File: src/rtl/lutram_fifo.sv
// lutram_fifo: 64-entry first-word-fall-through FIFO built from WIDTH
// single-bit ram64x1d LUT RAMs (synchronous write port A, asynchronous
// read port B). Occupancy is tracked by an explicit counter, so full and
// empty never depend on pointer comparison.
// Optional sticky overflow/underflow flags: define LUTRAM_FIFO_ERRFLAGS_EN.

// 64x1 dual-port LUT RAM: synchronous write on port A, async reads on both ports.
module ram64x1d (
    input  logic       a_clk,
    input  logic [5:0] a_addr,
    input  logic       a_wren,
    input  logic       a_wrdata,
    output logic       a_rddata,
    input  logic [5:0] b_addr,
    output logic       b_rddata
);
    logic [63:0] mem;

    // Port A write; contents are never cleared
    always_ff @(posedge a_clk) begin
        if (a_wren) begin
            mem[a_addr] <= a_wrdata;
        end
    end

    assign a_rddata = mem[a_addr];
    assign b_rddata = mem[b_addr];
endmodule

module lutram_fifo #(
    parameter int unsigned WIDTH = 8,
    parameter int unsigned AFULL = 48
) (
    input  logic             clk,
    input  logic             reset,
    input  logic [WIDTH-1:0] wr_data,
    input  logic             wr_en,
    output logic             full,
    output logic             almost_full,
    output logic [WIDTH-1:0] rd_data,
    input  logic             rd_en,
    output logic             empty,
    output logic [6:0]       count,
    output logic             overflow,
    output logic             underflow,
    input  logic             err_clr
);
    logic [5:0]       wr_ptr;
    logic [5:0]       rd_ptr;
    logic [6:0]       count_next;
    logic             push;
    logic             pop;
    logic [WIDTH-1:0] a_rddata_unused;

    assign push = wr_en & ~full;
    assign pop  = rd_en & ~empty;

    // One LUT RAM per data bit; port B gives zero-latency head data
    for (genvar i = 0; i < WIDTH; i++) begin : g_bit
        ram64x1d u_ram (
            .a_clk    (clk),
            .a_addr   (wr_ptr),
            .a_wren   (push),
            .a_wrdata (wr_data[i]),
            .a_rddata (a_rddata_unused[i]),
            .b_addr   (rd_ptr),
            .b_rddata (rd_data[i])
        );
    end

    // Next occupancy from the accepted push/pop pair
    always_comb begin
        count_next = count;
        if (push && !pop) begin
            count_next = count + 7'd1;
        end else if (!push && pop) begin
            count_next = count - 7'd1;
        end
    end

    // Pointers, count and registered status flags derived from next count
    always_ff @(posedge clk) begin
        if (reset) begin
            wr_ptr      <= '0;
            rd_ptr      <= '0;
            count       <= '0;
            empty       <= 1'b1;
            full        <= 1'b0;
            almost_full <= 1'b0;
        end else begin
            if (push) begin
                wr_ptr <= wr_ptr + 6'd1;
            end
            if (pop) begin
                rd_ptr <= rd_ptr + 6'd1;
            end
            count       <= count_next;
            empty       <= (count_next == 7'd0);
            full        <= (count_next == 7'd64);
            almost_full <= (count_next >= 7'(AFULL));
        end
    end

`ifdef LUTRAM_FIFO_ERRFLAGS_EN
    // Sticky error flags; a new error in the clearing cycle keeps the flag set
    always_ff @(posedge clk) begin
        if (reset) begin
            overflow  <= 1'b0;
            underflow <= 1'b0;
        end else begin
            if (wr_en && full) begin
                overflow <= 1'b1;
            end else if (err_clr) begin
                overflow <= 1'b0;
            end
            if (rd_en && empty) begin
                underflow <= 1'b1;
            end else if (err_clr) begin
                underflow <= 1'b0;
            end
        end
    end
`else
    logic err_clr_unused;

    assign err_clr_unused = err_clr;
    assign overflow       = 1'b0;
    assign underflow      = 1'b0;
`endif
endmodule

File: config.mk
export PLATFORM = ihp-sg13g2
export DESIGN_NAME = lutram_fifo
export DESIGN_NICKNAME = d
export VERILOG_FILES = /design/src/rtl/lutram_fifo.sv
export SDC_FILE = /design/constraint.sdc
export NUM_CORES = 1
export LEC_CHECK = 0
export ABC_CLOCK_PERIOD_IN_PS = 1800
export BUFFER_PORTS_ARGS = -buffer_cell sg13g2_buf_2
export CAP_MARGIN = 20
export CORE_MARGIN = 20
export CORE_UTILIZATION = 40
export DETAILED_ROUTE_END_ITERATION = 6
export HOLD_SLACK_MARGIN = 0.05
export PLACE_DENSITY = 0.69
export SYNTH_ARGS = -nofsm -noshare
export SYNTH_HDL_FRONTEND = slang
export SYNTH_SLANG_ARGS = --single-unit
File: constraint.sdc
create_clock -name clk -period 1.8 [get_ports clk]
set_input_delay 0.09 -clock clk [delete_from_list [all_inputs] [get_ports clk]]
set_output_delay 0.09 -clock clk [all_outputs]
set_load 0.02 [all_outputs]
After elaboration in Yosys (flattened, before gate mapping)
Index checks and enable logic that the tools add are counted.

word-level totals
  flip-flop bits (word level) = 534

operators by class
  $add $sub $neg = 4
  order comparisons = 4
  equality and inequality tests = 1
  muxes and demuxes = 28
  bitwise operators = 4
  reductions and logical operators = 6

operators by type and width
  operator                                                                      number
  64-bit bitwise mux                                                            8
  1-bit binary-select mux with 6-bit select                                     8
  6-bit by 7-bit less-than comparator with 1-bit output, second input constant  2
  7-bit 2-to-1 mux                                                              2
  6-bit by 1-bit adder with 6-bit output, second input constant                 2
  1-bit 2-to-1 mux                                                              9
  7-bit by 1-bit adder with 7-bit output, second input constant                 1
  7-bit == test, second input constant                                          1
  7-bit by 6-bit >= comparator with 1-bit output, second input constant         1
  7-bit zero test                                                               1
  7-bit by 1-bit subtractor with 7-bit output, second input constant            1
  1-bit demux with 6-bit select                                                 1
  6-bit by 1-bit >= comparator with 1-bit output, second input constant         1
  1-bit logical AND                                                             3
  1-bit bitwise AND                                                             2
  1-bit zero test                                                               2
  1-bit inverter                                                                2

Longest topological paths before layout
Gate-level depths: netlist (run 1).

  depth in word-level cells = 7
  depth in mapped cells = 10
  depth with buffers taken out = 6

Modules after synthesis
A second synthesis (run 1) with hierarchy kept.

second synthesis, totals
  cell total of the unflattened synthesis = 2955
  area, all modules = 60383.3 sq um

by module, submodules not included
  module                          times used  cells each  area each (sq um)  sequential area each (sq um)
  ram64x1d at g_bit[0].u_ram ...  7           354         7248.1             3135.3
  ram64x1d at g_bit[7].u_ram      1           357         7518.7             3135.3
  lutram_fifo                     1           120         2128.1             1077.8

Least setup slack after synthesis (run 1)
No wires, ideal clock.

  path type = reg-to-output
  from = register rd_ptr[0]
  to = output port rd_data[1]
  arrival time = 1332 ps
  required time = 1710 ps
  setup slack = 378 ps
  stages on the path, launching flop included = 8
  buffers on the path = 4
  cell sequence = dfrbpq_1 -> buf_8 -> buf_4 -> buf_4 -> mux4_1 -> mux4_1 -> mux4_1 -> buf_1

on the way
  cells in the longest elaborated chain, start to end = 2

RTL lines
  what                                       line  text
  from (decl)                                49    logic [5:0] rd_ptr;
  from (signal assigned)                     95    rd_ptr <= rd_ptr + 6'd1;
  1-bit binary-select mux with 6-bit select  27    assign b_rddata = mem[b_addr];
  1-bit 2-to-1 mux (implied by the code)     27
  to (decl)                                  40    output logic [WIDTH-1:0] rd_data,

Every way passes these cells. The select of a mux whose other input is x is not followed.

Worst setup path in the final report (run 1)
  from = register rd_ptr[0]
  to = output port rd_data[0]

Same word-level chain as after synthesis.

==> flow_summary.toml, run 1 <==
[yosys]
synth_top_area_share_pct = 57.3
synth_compound_area_share_pct = 0.877
synth_mux_area_share_pct = 33.5
ys_ff_latch = 534
yosys.area.top_type = "dfrbpq_1"
netlist_instances = 1676
synth_cell_types = 35
synth_comb_area_leader = "multiplexers"
yosysWarnings = 1
yosys.area_share.simple_pct = 3.46
synth.area.top_cells = "dfrbpq_1, mux2_1, mux4_1, buf_2, nor2_1"
synth.avg_cell_area_sq_um = 27.3
synth-xor-area-share_pct = 0.572
netlist_area_sq_um = 45700
yosysSeqAreaShare_pct = 57.3

[status]
status = "finished, violations left"
violations = "fanout limit, setup timing"

[placed_design]
place_hpwl_mm = 61.8
placedCellCount = 2293
gp_congestion = 0.466
io_buffers = 29
post_dp_cell_area_sq_um = 50300

[clock_tree]
cts_buffer_depth = 3
clk_pin_slew_ps = 20
root_buffer = "buf_16"
clkSinkCount = 534
cts_max_level = 4
numCtsBuffers = 84
insertion_delay_ps = 330
cts_tree = "done"

[sta]
fin_ws_ps = -116
fmax_ghz = 0.522
fin_worst_skew_ps = 15.8
slew_headroom_pct = 83.1
fin_crit_sh_pct = 106
tightest_slew_ps = 423
rsz0062_at_grt = "yes"
finalSetupViolCount = 8
hold_viol = 0
fanout_violations = 1
fin_setup_tns_ps = -560
layout_min_cycle_time_ps = 1920
slew_violations = 0

[floorplanning]
ios = 33
rows = 88
start_util_pct = 40.7
die_y_um = 378
die-area_sq_um = 143000
design.core.area_sq_um = 112000
die_w_um = 378
nWellTaps = 0

[route]
ant_nets = 0
wl_mm = 84.8
wire_per_inst_um = 35.4
num_vias = 14600
drc = 0
dr.pass1.iters = 4
avgViaCountPerCell = 6.09
drtIter0Drc = 647

[final_layout]
diodes = 0
layout_common_cells = "mux2_1, tiehi, dfrbpq_1, mux4_1, buf_1"
final_area_sq_um = 55400
area_growth_pct = 21.2
drive_gt1_share_pct = 11.5
layout_commonest_cell = "mux2_1"
final_cells = 2398
finalNetCount = 2399

[setup_path]
crit_fanout = 8
critPathMaxStageDelay_ps = 240
required_ps = 1710
crit_top_cell = "mux4_1"
end_kind = "primary output"
critPathLaunchType = "flop"
cp_slowest_cell = "mux4_1"
crit_chain = "buf_8, buf_16, buf_4, mux4_1, mux4_1, nor2b_1, a21oi_1, o21ai_1, buf_2"
cp.arrival_ps = 1830
criticalPathCategory = "flop to primary output"
crit_buf_inv = 4
critical_path.top_delay_family = "multiplexers"

[global_route]
grt_max_degree = 17
antenna_found_initial = 0
grt_first_pass_wirelength_mm = 127
grt_overflow = 0
grt_pass1_vias = 16200
track_usage_pct = 7.71

[power_and_ir_drop]
leakage_nw = 3960
peakVddDrop_mv = 12.1
powerDensity_nw_per_um2 = 558
totalPowerFinal_mw = 30.9

[worst_hold_path]
hold_path.class = "primary input to flop"

[run]
max-cap-violations = 0
-- area by class of cell --
cell class | count | area (sq um)
tie cells | 536 | 3890
inverters | 6 | 34.5
multi-input cells | 929 | 17600
fillers | 5856 | 56900
flip-flops and latches | 534 | 26200
clock buffers | 97 | 4400
repair buffers | 295 | 3280
clock inverters | 1 | 7.26
-- synthesized netlist by cell type --
master and count:
mux4_1 147, nand2_2 1, nor3_1 9, mux2_1 536, nand2b_2 1, o21ai_1 17
and2_1 8, tielo 1, a221oi_1 1, xor2_1 4, nor3_2 2, nor4_2 1
nand2_1 23, dfrbpq_1 534, nor2_2 2, nand3_1 12, xnor2_1 14, or4_1 1
a22oi_1 10, nand4_1 4, tiehi 1, nand3b_1 3, buf_4 25, buf_1 87
nand2b_1 16, a21o_1 4, nor2_1 88, buf_8 5, nor4_1 1, nor2b_1 10
inv_1 6, a21oi_1 8, buf_2 88, or2_1 3, or3_1 3
-- report_power, final --
group / internal (mW) / total [mW] / switching (mW)
clock: 7.82 / 11.5 / 3.66
combinational: 1.59 / 2.62 / 1.03
sequential: 16.6 / 16.8 / 0.164
-- what timing repair did --
| item | 4_1_cts | 5_1_grt |
|---|---|---|
| gates resized for setup | 60 | 11 |
| setup buffers | 2 | 0 |
| pin swaps | 6 | 11 |
| hold endpoints to repair | 27 | 0 |
| endpoints found under the setup margin | 8 | 8 |
| hold buffers | 7 | 0 |
-- logic make-up (layout without fill, tap and decap cells) --
group / count (synthesis) / in the layout
flip-flops: 534 / 534
multiplexers: 683 / 683
other: 2 / 536
AND/OR/NAND/NOR: 188 / 188
XOR/XNOR: 18 / 18
AO/OA/AOI/OAI: 40 / 40
buffers and inverters: 211 / 399
-- path summary, 6_finish.rpt --
kind / to / cells past startpoint / start / slack (ps)
hold / removal: g_bit[2].u_ram.mem[6]$_DFFE_PP_ / 2 / wr_data[2] / 90
setup reg to reg: g_bit[0].u_ram.mem[49]$_DFFE_PP_ / 7 / full$_SDFF_PP0_ / 90
setup / recovery: rd_data[0] / 9 / rd_ptr[0]$_SDFFE_PP0P_ / -120
hold reg to reg: g_bit[1].u_ram.mem[63]$_DFFE_PP_ / 1 / g_bit[1].u_ram.mem[63]$_DFFE_PP_ / 310
-- flip-flops by register name, indices dropped and copies added (netlist names) --
register and flops:
empty 1, almost_full 1, full 1, count 7
wr_ptr 6, g_bit.u_ram.mem 512, rd_ptr 6
-- through the flow --
step	hold WS (ps)	setup WS [ps]	util [%]
global route	81.0	-241	49.3
CTS	70.5	-174	49.3
global placement	297	-22.5	44.8
floorplan	161	378	-
detailed placement	309	-49.7	44.8
finish	94.5	-116	49.3
-- routing by layer --
| layer | global-route usage (%) | wire (um) |
|---|---|---|
| Metal2 | 18.4 | 44700 |
| Metal3 | 12.9 | 38900 |
| Metal4 | 0.0265 | 1130 |
| Metal5 | 0 | 38 |
(Power assumes the default switching activity.)
==> run 2: changes to the inputs <==
--- a/config.mk
+++ b/config.mk
@@ -8,6 +8,7 @@
 export ABC_CLOCK_PERIOD_IN_PS = 1800
 export BUFFER_PORTS_ARGS = -buffer_cell sg13g2_buf_2
 export CAP_MARGIN = 20
+export CORE_ASPECT_RATIO = 1.1
 export CORE_MARGIN = 20
 export CORE_UTILIZATION = 40
 export DETAILED_ROUTE_END_ITERATION = 6
==> run 2 against run 1 <==
Against the previous run: the flow still finishes with violations (fanout limit, setup timing); clock skew about the same; combinational power decreased by 2%; total power about the same; global-route usage increased by 0.13 points; worst setup slack improved by 59 ps; non-clock buffer count increased by 8; die area about the same; wire length increased by 1.2%; sequential share of layout area about the same; critical path depth decreased by 2; highest routed layer is now Metal4.
==> flow_summary.toml, run 2 (synthesized netlist as in run 1, its figures left out) <==
[status]
violations = "fanout limit, setup timing"
status = "finished, violations left"

[final_layout]
drive_gt1_share_pct = 11.3
fill_cells = 5943
finalNetCount = 2407
largest-register = "g_bit.u_ram.mem"
layout_commonest_cell = "mux2_1"
multi_input_area_sq_um = 17600
largest_reg_flops = 512
regArea_sq_um = 26200
diodes = 0
top_regs = "g_bit.u_ram.mem (512), count (7)"
area_growth_pct = 21.2
fin_util_pct = 49.0
layout_common_cells = "mux2_1, tiehi, dfrbpq_1, mux4_1, buf_1"

[clock_tree]
cts_tree = "done"
cts_buffer_depth = 3
clk_pin_slew_ps = 20
cts_max_level = 4
insertion_delay_ps = 330
clkSinkCount = 534
numCtsBuffers = 84
root_buffer = "buf_16"

[floorplanning]
design.core.area_sq_um = 113000
nWellTaps = 0
start_util_pct = 40.4
die_w_um = 362
die_y_um = 394
ios = 33
die-area_sq_um = 143000
rows = 93

[power_and_ir_drop]
switching_share_pct = 15.8
peakVddDrop_mv = 7.22
pwr-share-seq_pct = 54.4
internal_power_mw = 26.0
totalPowerFinal_mw = 30.9
powerDensity_nw_per_um2 = 557
p_sw_mw = 4.86
comb_power_share_pct = 8.3
p_clk_share_pct = 37.3
leakage_nw = 4000

[route]
avgViaCountPerCell = 6.11
drtIter0Drc = 559
wire_per_inst_um = 35.7
drt-metal2-wl_mm = 46.7
dr.pass1.iters = 5
drc = 0
top_layer = "Metal4"
ant_nets = 0
wl_metal3_mm = 37.7
wl_metal4_mm = 1.39
wl_mm = 85.8
num_vias = 14700

[global_route]
track_usage_pct = 7.85
grt_max_degree = 17
grt_overflow = 0
antenna_found_initial = 0
grt_pass1_vias = 16200
grt_first_pass_wirelength_mm = 128

[setup_path]
criticalPathCategory = "flop to primary output"
required_ps = 1710
critPathLaunchType = "flop"
crit_fanout = 8
end_kind = "primary output"
cp.arrival_ps = 1770

[placed_design]
io_buffers = 29
gp_congestion = 0.479
place_hpwl_mm = 62.5

[sta]
fmax_ghz = 0.538
finalSetupViolCount = 8
rsz0062_at_grt = "yes"
hold_viol = 0
slew_violations = 0
fin_setup_tns_ps = -313
fin_crit_sh_pct = 103
fin_worst_skew_ps = 16.0
fin_ws_ps = -57.5
fanout_violations = 1
tightest_slew_ps = 377
layout_min_cycle_time_ps = 1860
slew_headroom_pct = 84.9

[run]
max-cap-violations = 0

[worst_hold_path]
hold_path.class = "primary input to flop"
[run 2: cell types whose count changed in the layout (fill, tap and decap cells not counted), moves of 3 or more]
cell,previous run,this run
buf_4,21,16
nor3_1,5,9
buf_16,106,102
buf_2,104,101
buf_1,130,142
buf_8,24,33
nor3_2,6,2
a21oi_1,8,5
a21oi_2,0,3
[run 2: routing by layer]
| layer | vias to the layer above | GRT usage (%) |
|---|---|---|
| Metal4 | 0 | 0.0594 |
| Metal5 | - | 0 |
| Metal2 | 6963 | 19.7 |
| Metal3 | 180 | 12.4 |
| Metal1 | 7563 | - |
[run 2: timing repair]
item,in CTS,in global routing
pin swaps,9,9
gates resized for setup,47,17
hold endpoints to repair,24,0
endpoints found under the setup margin,8,8
hold buffers,6,0
setup buffers,16,4
[run 2: worst paths after layout]
check                                                 startpoint                                to  slack, ps  cells after the start
worst min register to register  g_bit[6].u_ram.mem[33]$_DFFE_PP_  g_bit[6].u_ram.mem[33]$_DFFE_PP_        310                      1
worst max register to register                   full$_SDFF_PP0_   g_bit[5].u_ram.mem[6]$_DFFE_PP_        270                      7
worst min-delay path                                  wr_data[6]   g_bit[6].u_ram.mem[6]$_DFFE_PP_         90                      2
worst max-delay path                      rd_ptr[0]$_SDFFE_PP0P_                        rd_data[7]        -60                      7
[run 2: final cells by class]
type / count / share of cell area [%]
clock buffers: 97 / 7.94
clock inverters: 1 / 0.0131
inverters: 6 / 0.0590
multi-input cells: 929 / 31.8
flip-flops and latches: 534 / 47.2
tie cells: 536 / 7.02
repair buffers: 303 / 5.93
[run 2: metrics by stage]
step                hold slack (ps)  cells  cell area (sq um)  setup WS [ps]
floorplan                       161   2210              49600            378
global placement                269   2284              50300            107
detailed placement              271   2284              50300           98.7
CTS                            67.6   2403              55300           -183
global route                   52.3   2406              55400           -273
finish                         93.9   2406              55400          -57.5
[run 2: power groups by stage]
stage / Combinational, mW / Sequential, mW / Clock [mW]
after floorplan: 1.91 / 16.8 / 0
after global placement: 2.35 / 16.9 / 0
after detailed placement: 2.38 / 16.9 / 0
after CTS: 2.54 / 16.8 / 11.6
after global routing: 2.73 / 16.8 / 12.0
final: 2.57 / 16.8 / 11.5
[run 2: critical path, cell delays in order, from the launching register on]
cell and delay (ps):
dfrbpq_2 230, buf_4 160, buf_8 120, mux4_1 250, mux4_1 280, o21ai_1 120
a22oi_1 130, buf_2 130
==> run 3: changes to the inputs <==
--- a/config.mk
+++ b/config.mk
@@ -14,6 +14,8 @@
 export DETAILED_ROUTE_END_ITERATION = 6
 export HOLD_SLACK_MARGIN = 0.05
 export PLACE_DENSITY = 0.69
+export REMOVE_ABC_BUFFERS = 1
+export SLEW_MARGIN = 10
 export SYNTH_ARGS = -nofsm -noshare
 export SYNTH_HDL_FRONTEND = slang
 export SYNTH_SLANG_ARGS = --single-unit
==> run 3 against run 2 <==
Against the previous run: via count hardly changed; sequential share of layout area hardly changed; worst setup slack worse by 47 ps; cell area hardly changed; the flow still finishes with violations (fanout limit, setup timing); critical path type unchanged; sequential power hardly changed; critical path depth stayed put.
==> flow_summary.toml, run 3 (synthesized netlist as in run 1, its figures left out) <==
[status]
status = "finished, violations left"
violations = "fanout limit, setup timing"

[final_layout]
largest-register = "g_bit.u_ram.mem"
final_cells = 2411
drive_gt1_share_pct = 10.9
largest_reg_flops = 512
diodes = 0
area_growth_pct = 21.3
top_regs = "g_bit.u_ram.mem (512), count (7)"
finalNetCount = 2412
layout_common_cells = "mux2_1, tiehi, dfrbpq_1, buf_1, mux4_1"
layout_commonest_cell = "mux2_1"

[sta]
slew_headroom_pct = 83.6
finalSetupViolCount = 8
fin_setup_tns_ps = -613
fanout_violations = 1
hold_viol = 0
fin_worst_skew_ps = 8.57
rsz0062_at_grt = "yes"
slew_violations = 0
fmax_ghz = 0.525
layout_min_cycle_time_ps = 1900
fin_ws_ps = -105
fin_crit_sh_pct = 106
tightest_slew_ps = 412

[route]
drt-metal2-wl_mm = 47.9
top_layer = "Metal4"
wl_metal3_mm = 38.6
avgViaCountPerCell = 6.10
drtIter0Drc = 568
ant_nets = 0
dr.pass1.iters = 5
num_vias = 14700
wl_metal4_mm = 1.06
drc = 0
wire_per_inst_um = 36.3
wl_mm = 87.6

[placed_design]
place_hpwl_mm = 63.5
placedCellCount = 2297
gp_congestion = 0.473
io_buffers = 29
pre_cts_ws_ps = 27.5

[setup_path]
cp.arrival_ps = 1810
startpoint = "rd_ptr[0]$_SDFFE_PP0P_"
cp_slowest_cell = "mux4_1"
required_ps = 1710
reg2reg_depth = 7
critPathLaunchType = "flop"
rr_startpoint = "full$_SDFF_PP0_"
criticalPathCategory = "flop to primary output"
critPathMaxStageDelay_ps = 290
crit_chain = "buf_8, buf_8, buf_16, mux4_1, mux4_1, mux4_1, buf_8"
end_kind = "primary output"
crit_fanout = 7

[clock_tree]
clkSinkCount = 534
cts_tree = "done"
cts_buffer_depth = 3
insertion_delay_ps = 330
clk_pin_slew_ps = 20
numCtsBuffers = 84
cts_max_level = 4
root_buffer = "buf_16"

[floorplanning]
die-area_sq_um = 143000
start_util_pct = 40.4
nWellTaps = 0
ios = 33
design.core.area_sq_um = 113000
rows = 93
die_w_um = 362
die_y_um = 394

[global_route]
grt_overflow = 0
track_usage_pct = 7.96
antenna_found_initial = 0
grt_pass1_vias = 16300
grt_max_degree = 17
grt_first_pass_wirelength_mm = 130

[run]
max-cap-violations = 0

[power_and_ir_drop]
totalPowerFinal_mw = 30.9
powerDensity_nw_per_um2 = 558
peakVddDrop_mv = 29.2
leakage_nw = 4000

[worst_hold_path]
hold-path-cell-count = 2
min-delay-start = "wr_data[1]"
hold_path.class = "primary input to flop"
[run 3: final timing paths]
kind,end,slack (ps)
worst max-delay path,rd_data[1],-100
worst max register to register,g_bit[7].u_ram.mem[19]$_DFFE_PP_,170
worst min-delay path,g_bit[1].u_ram.mem[30]$_DFFE_PP_,80
worst min register to register,g_bit[3].u_ram.mem[62]$_DFFE_PP_,310
[run 3: cell type report]
cell class | count | area, sq um
Clock buffer | 97 | 4400
Inverter | 6 | 32.7
Fill cell | 5963 | 57600
Sequential cell | 534 | 26200
Tie cell | 536 | 3890
Multi-Input combinational cell | 929 | 17600
Clock inverter | 1 | 7.26
Timing Repair Buffer | 308 | 3350
[run 3: worst max-delay path, delay by kind of cell (launching register included)]
| kind | cells | cell delay [ps] |
|---|---|---|
| muxes | 3 | 790 |
| buffers and inverters | 4 | 430 |
| DFF | 1 | 250 |
[run 3: stage by stage]
step | instance area (sq um) | hold slack, ps | util, %
after CTS | 55300 | 56.9 | 48.9
after global routing | 55400 | 52.4 | 49.0
after floorplan | 47600 | 143 | -
final | 55400 | 81.2 | 49.0
after detailed placement | 50500 | 271 | 44.7
after global placement | 50500 | 261 | 44.7
[run 3: layer usage]
metal   up-vias  GRT usage [%]
Metal2     6972           19.9
Metal5        -              0
Metal3      162           12.7
Metal1     7562              -
Metal4        0              0
[run 3: report_power, final]
| part | total [mW] | switching, mW | internal (mW) |
|---|---|---|---|
| Sequential | 16.8 | 0.171 | 16.6 |
| Clock | 11.5 | 3.71 | 7.82 |
| Combinational | 2.62 | 1.02 | 1.60 |
| Total | 30.9 | 4.90 | 26.0 |
[run 3: timing repair]
action,in CTS,in global routing
gates resized for setup,34,9
pin swaps,10,11
setup endpoints to repair,8,8
setup buffers,6,4
hold buffers,8,0
hold endpoints to repair,24,0
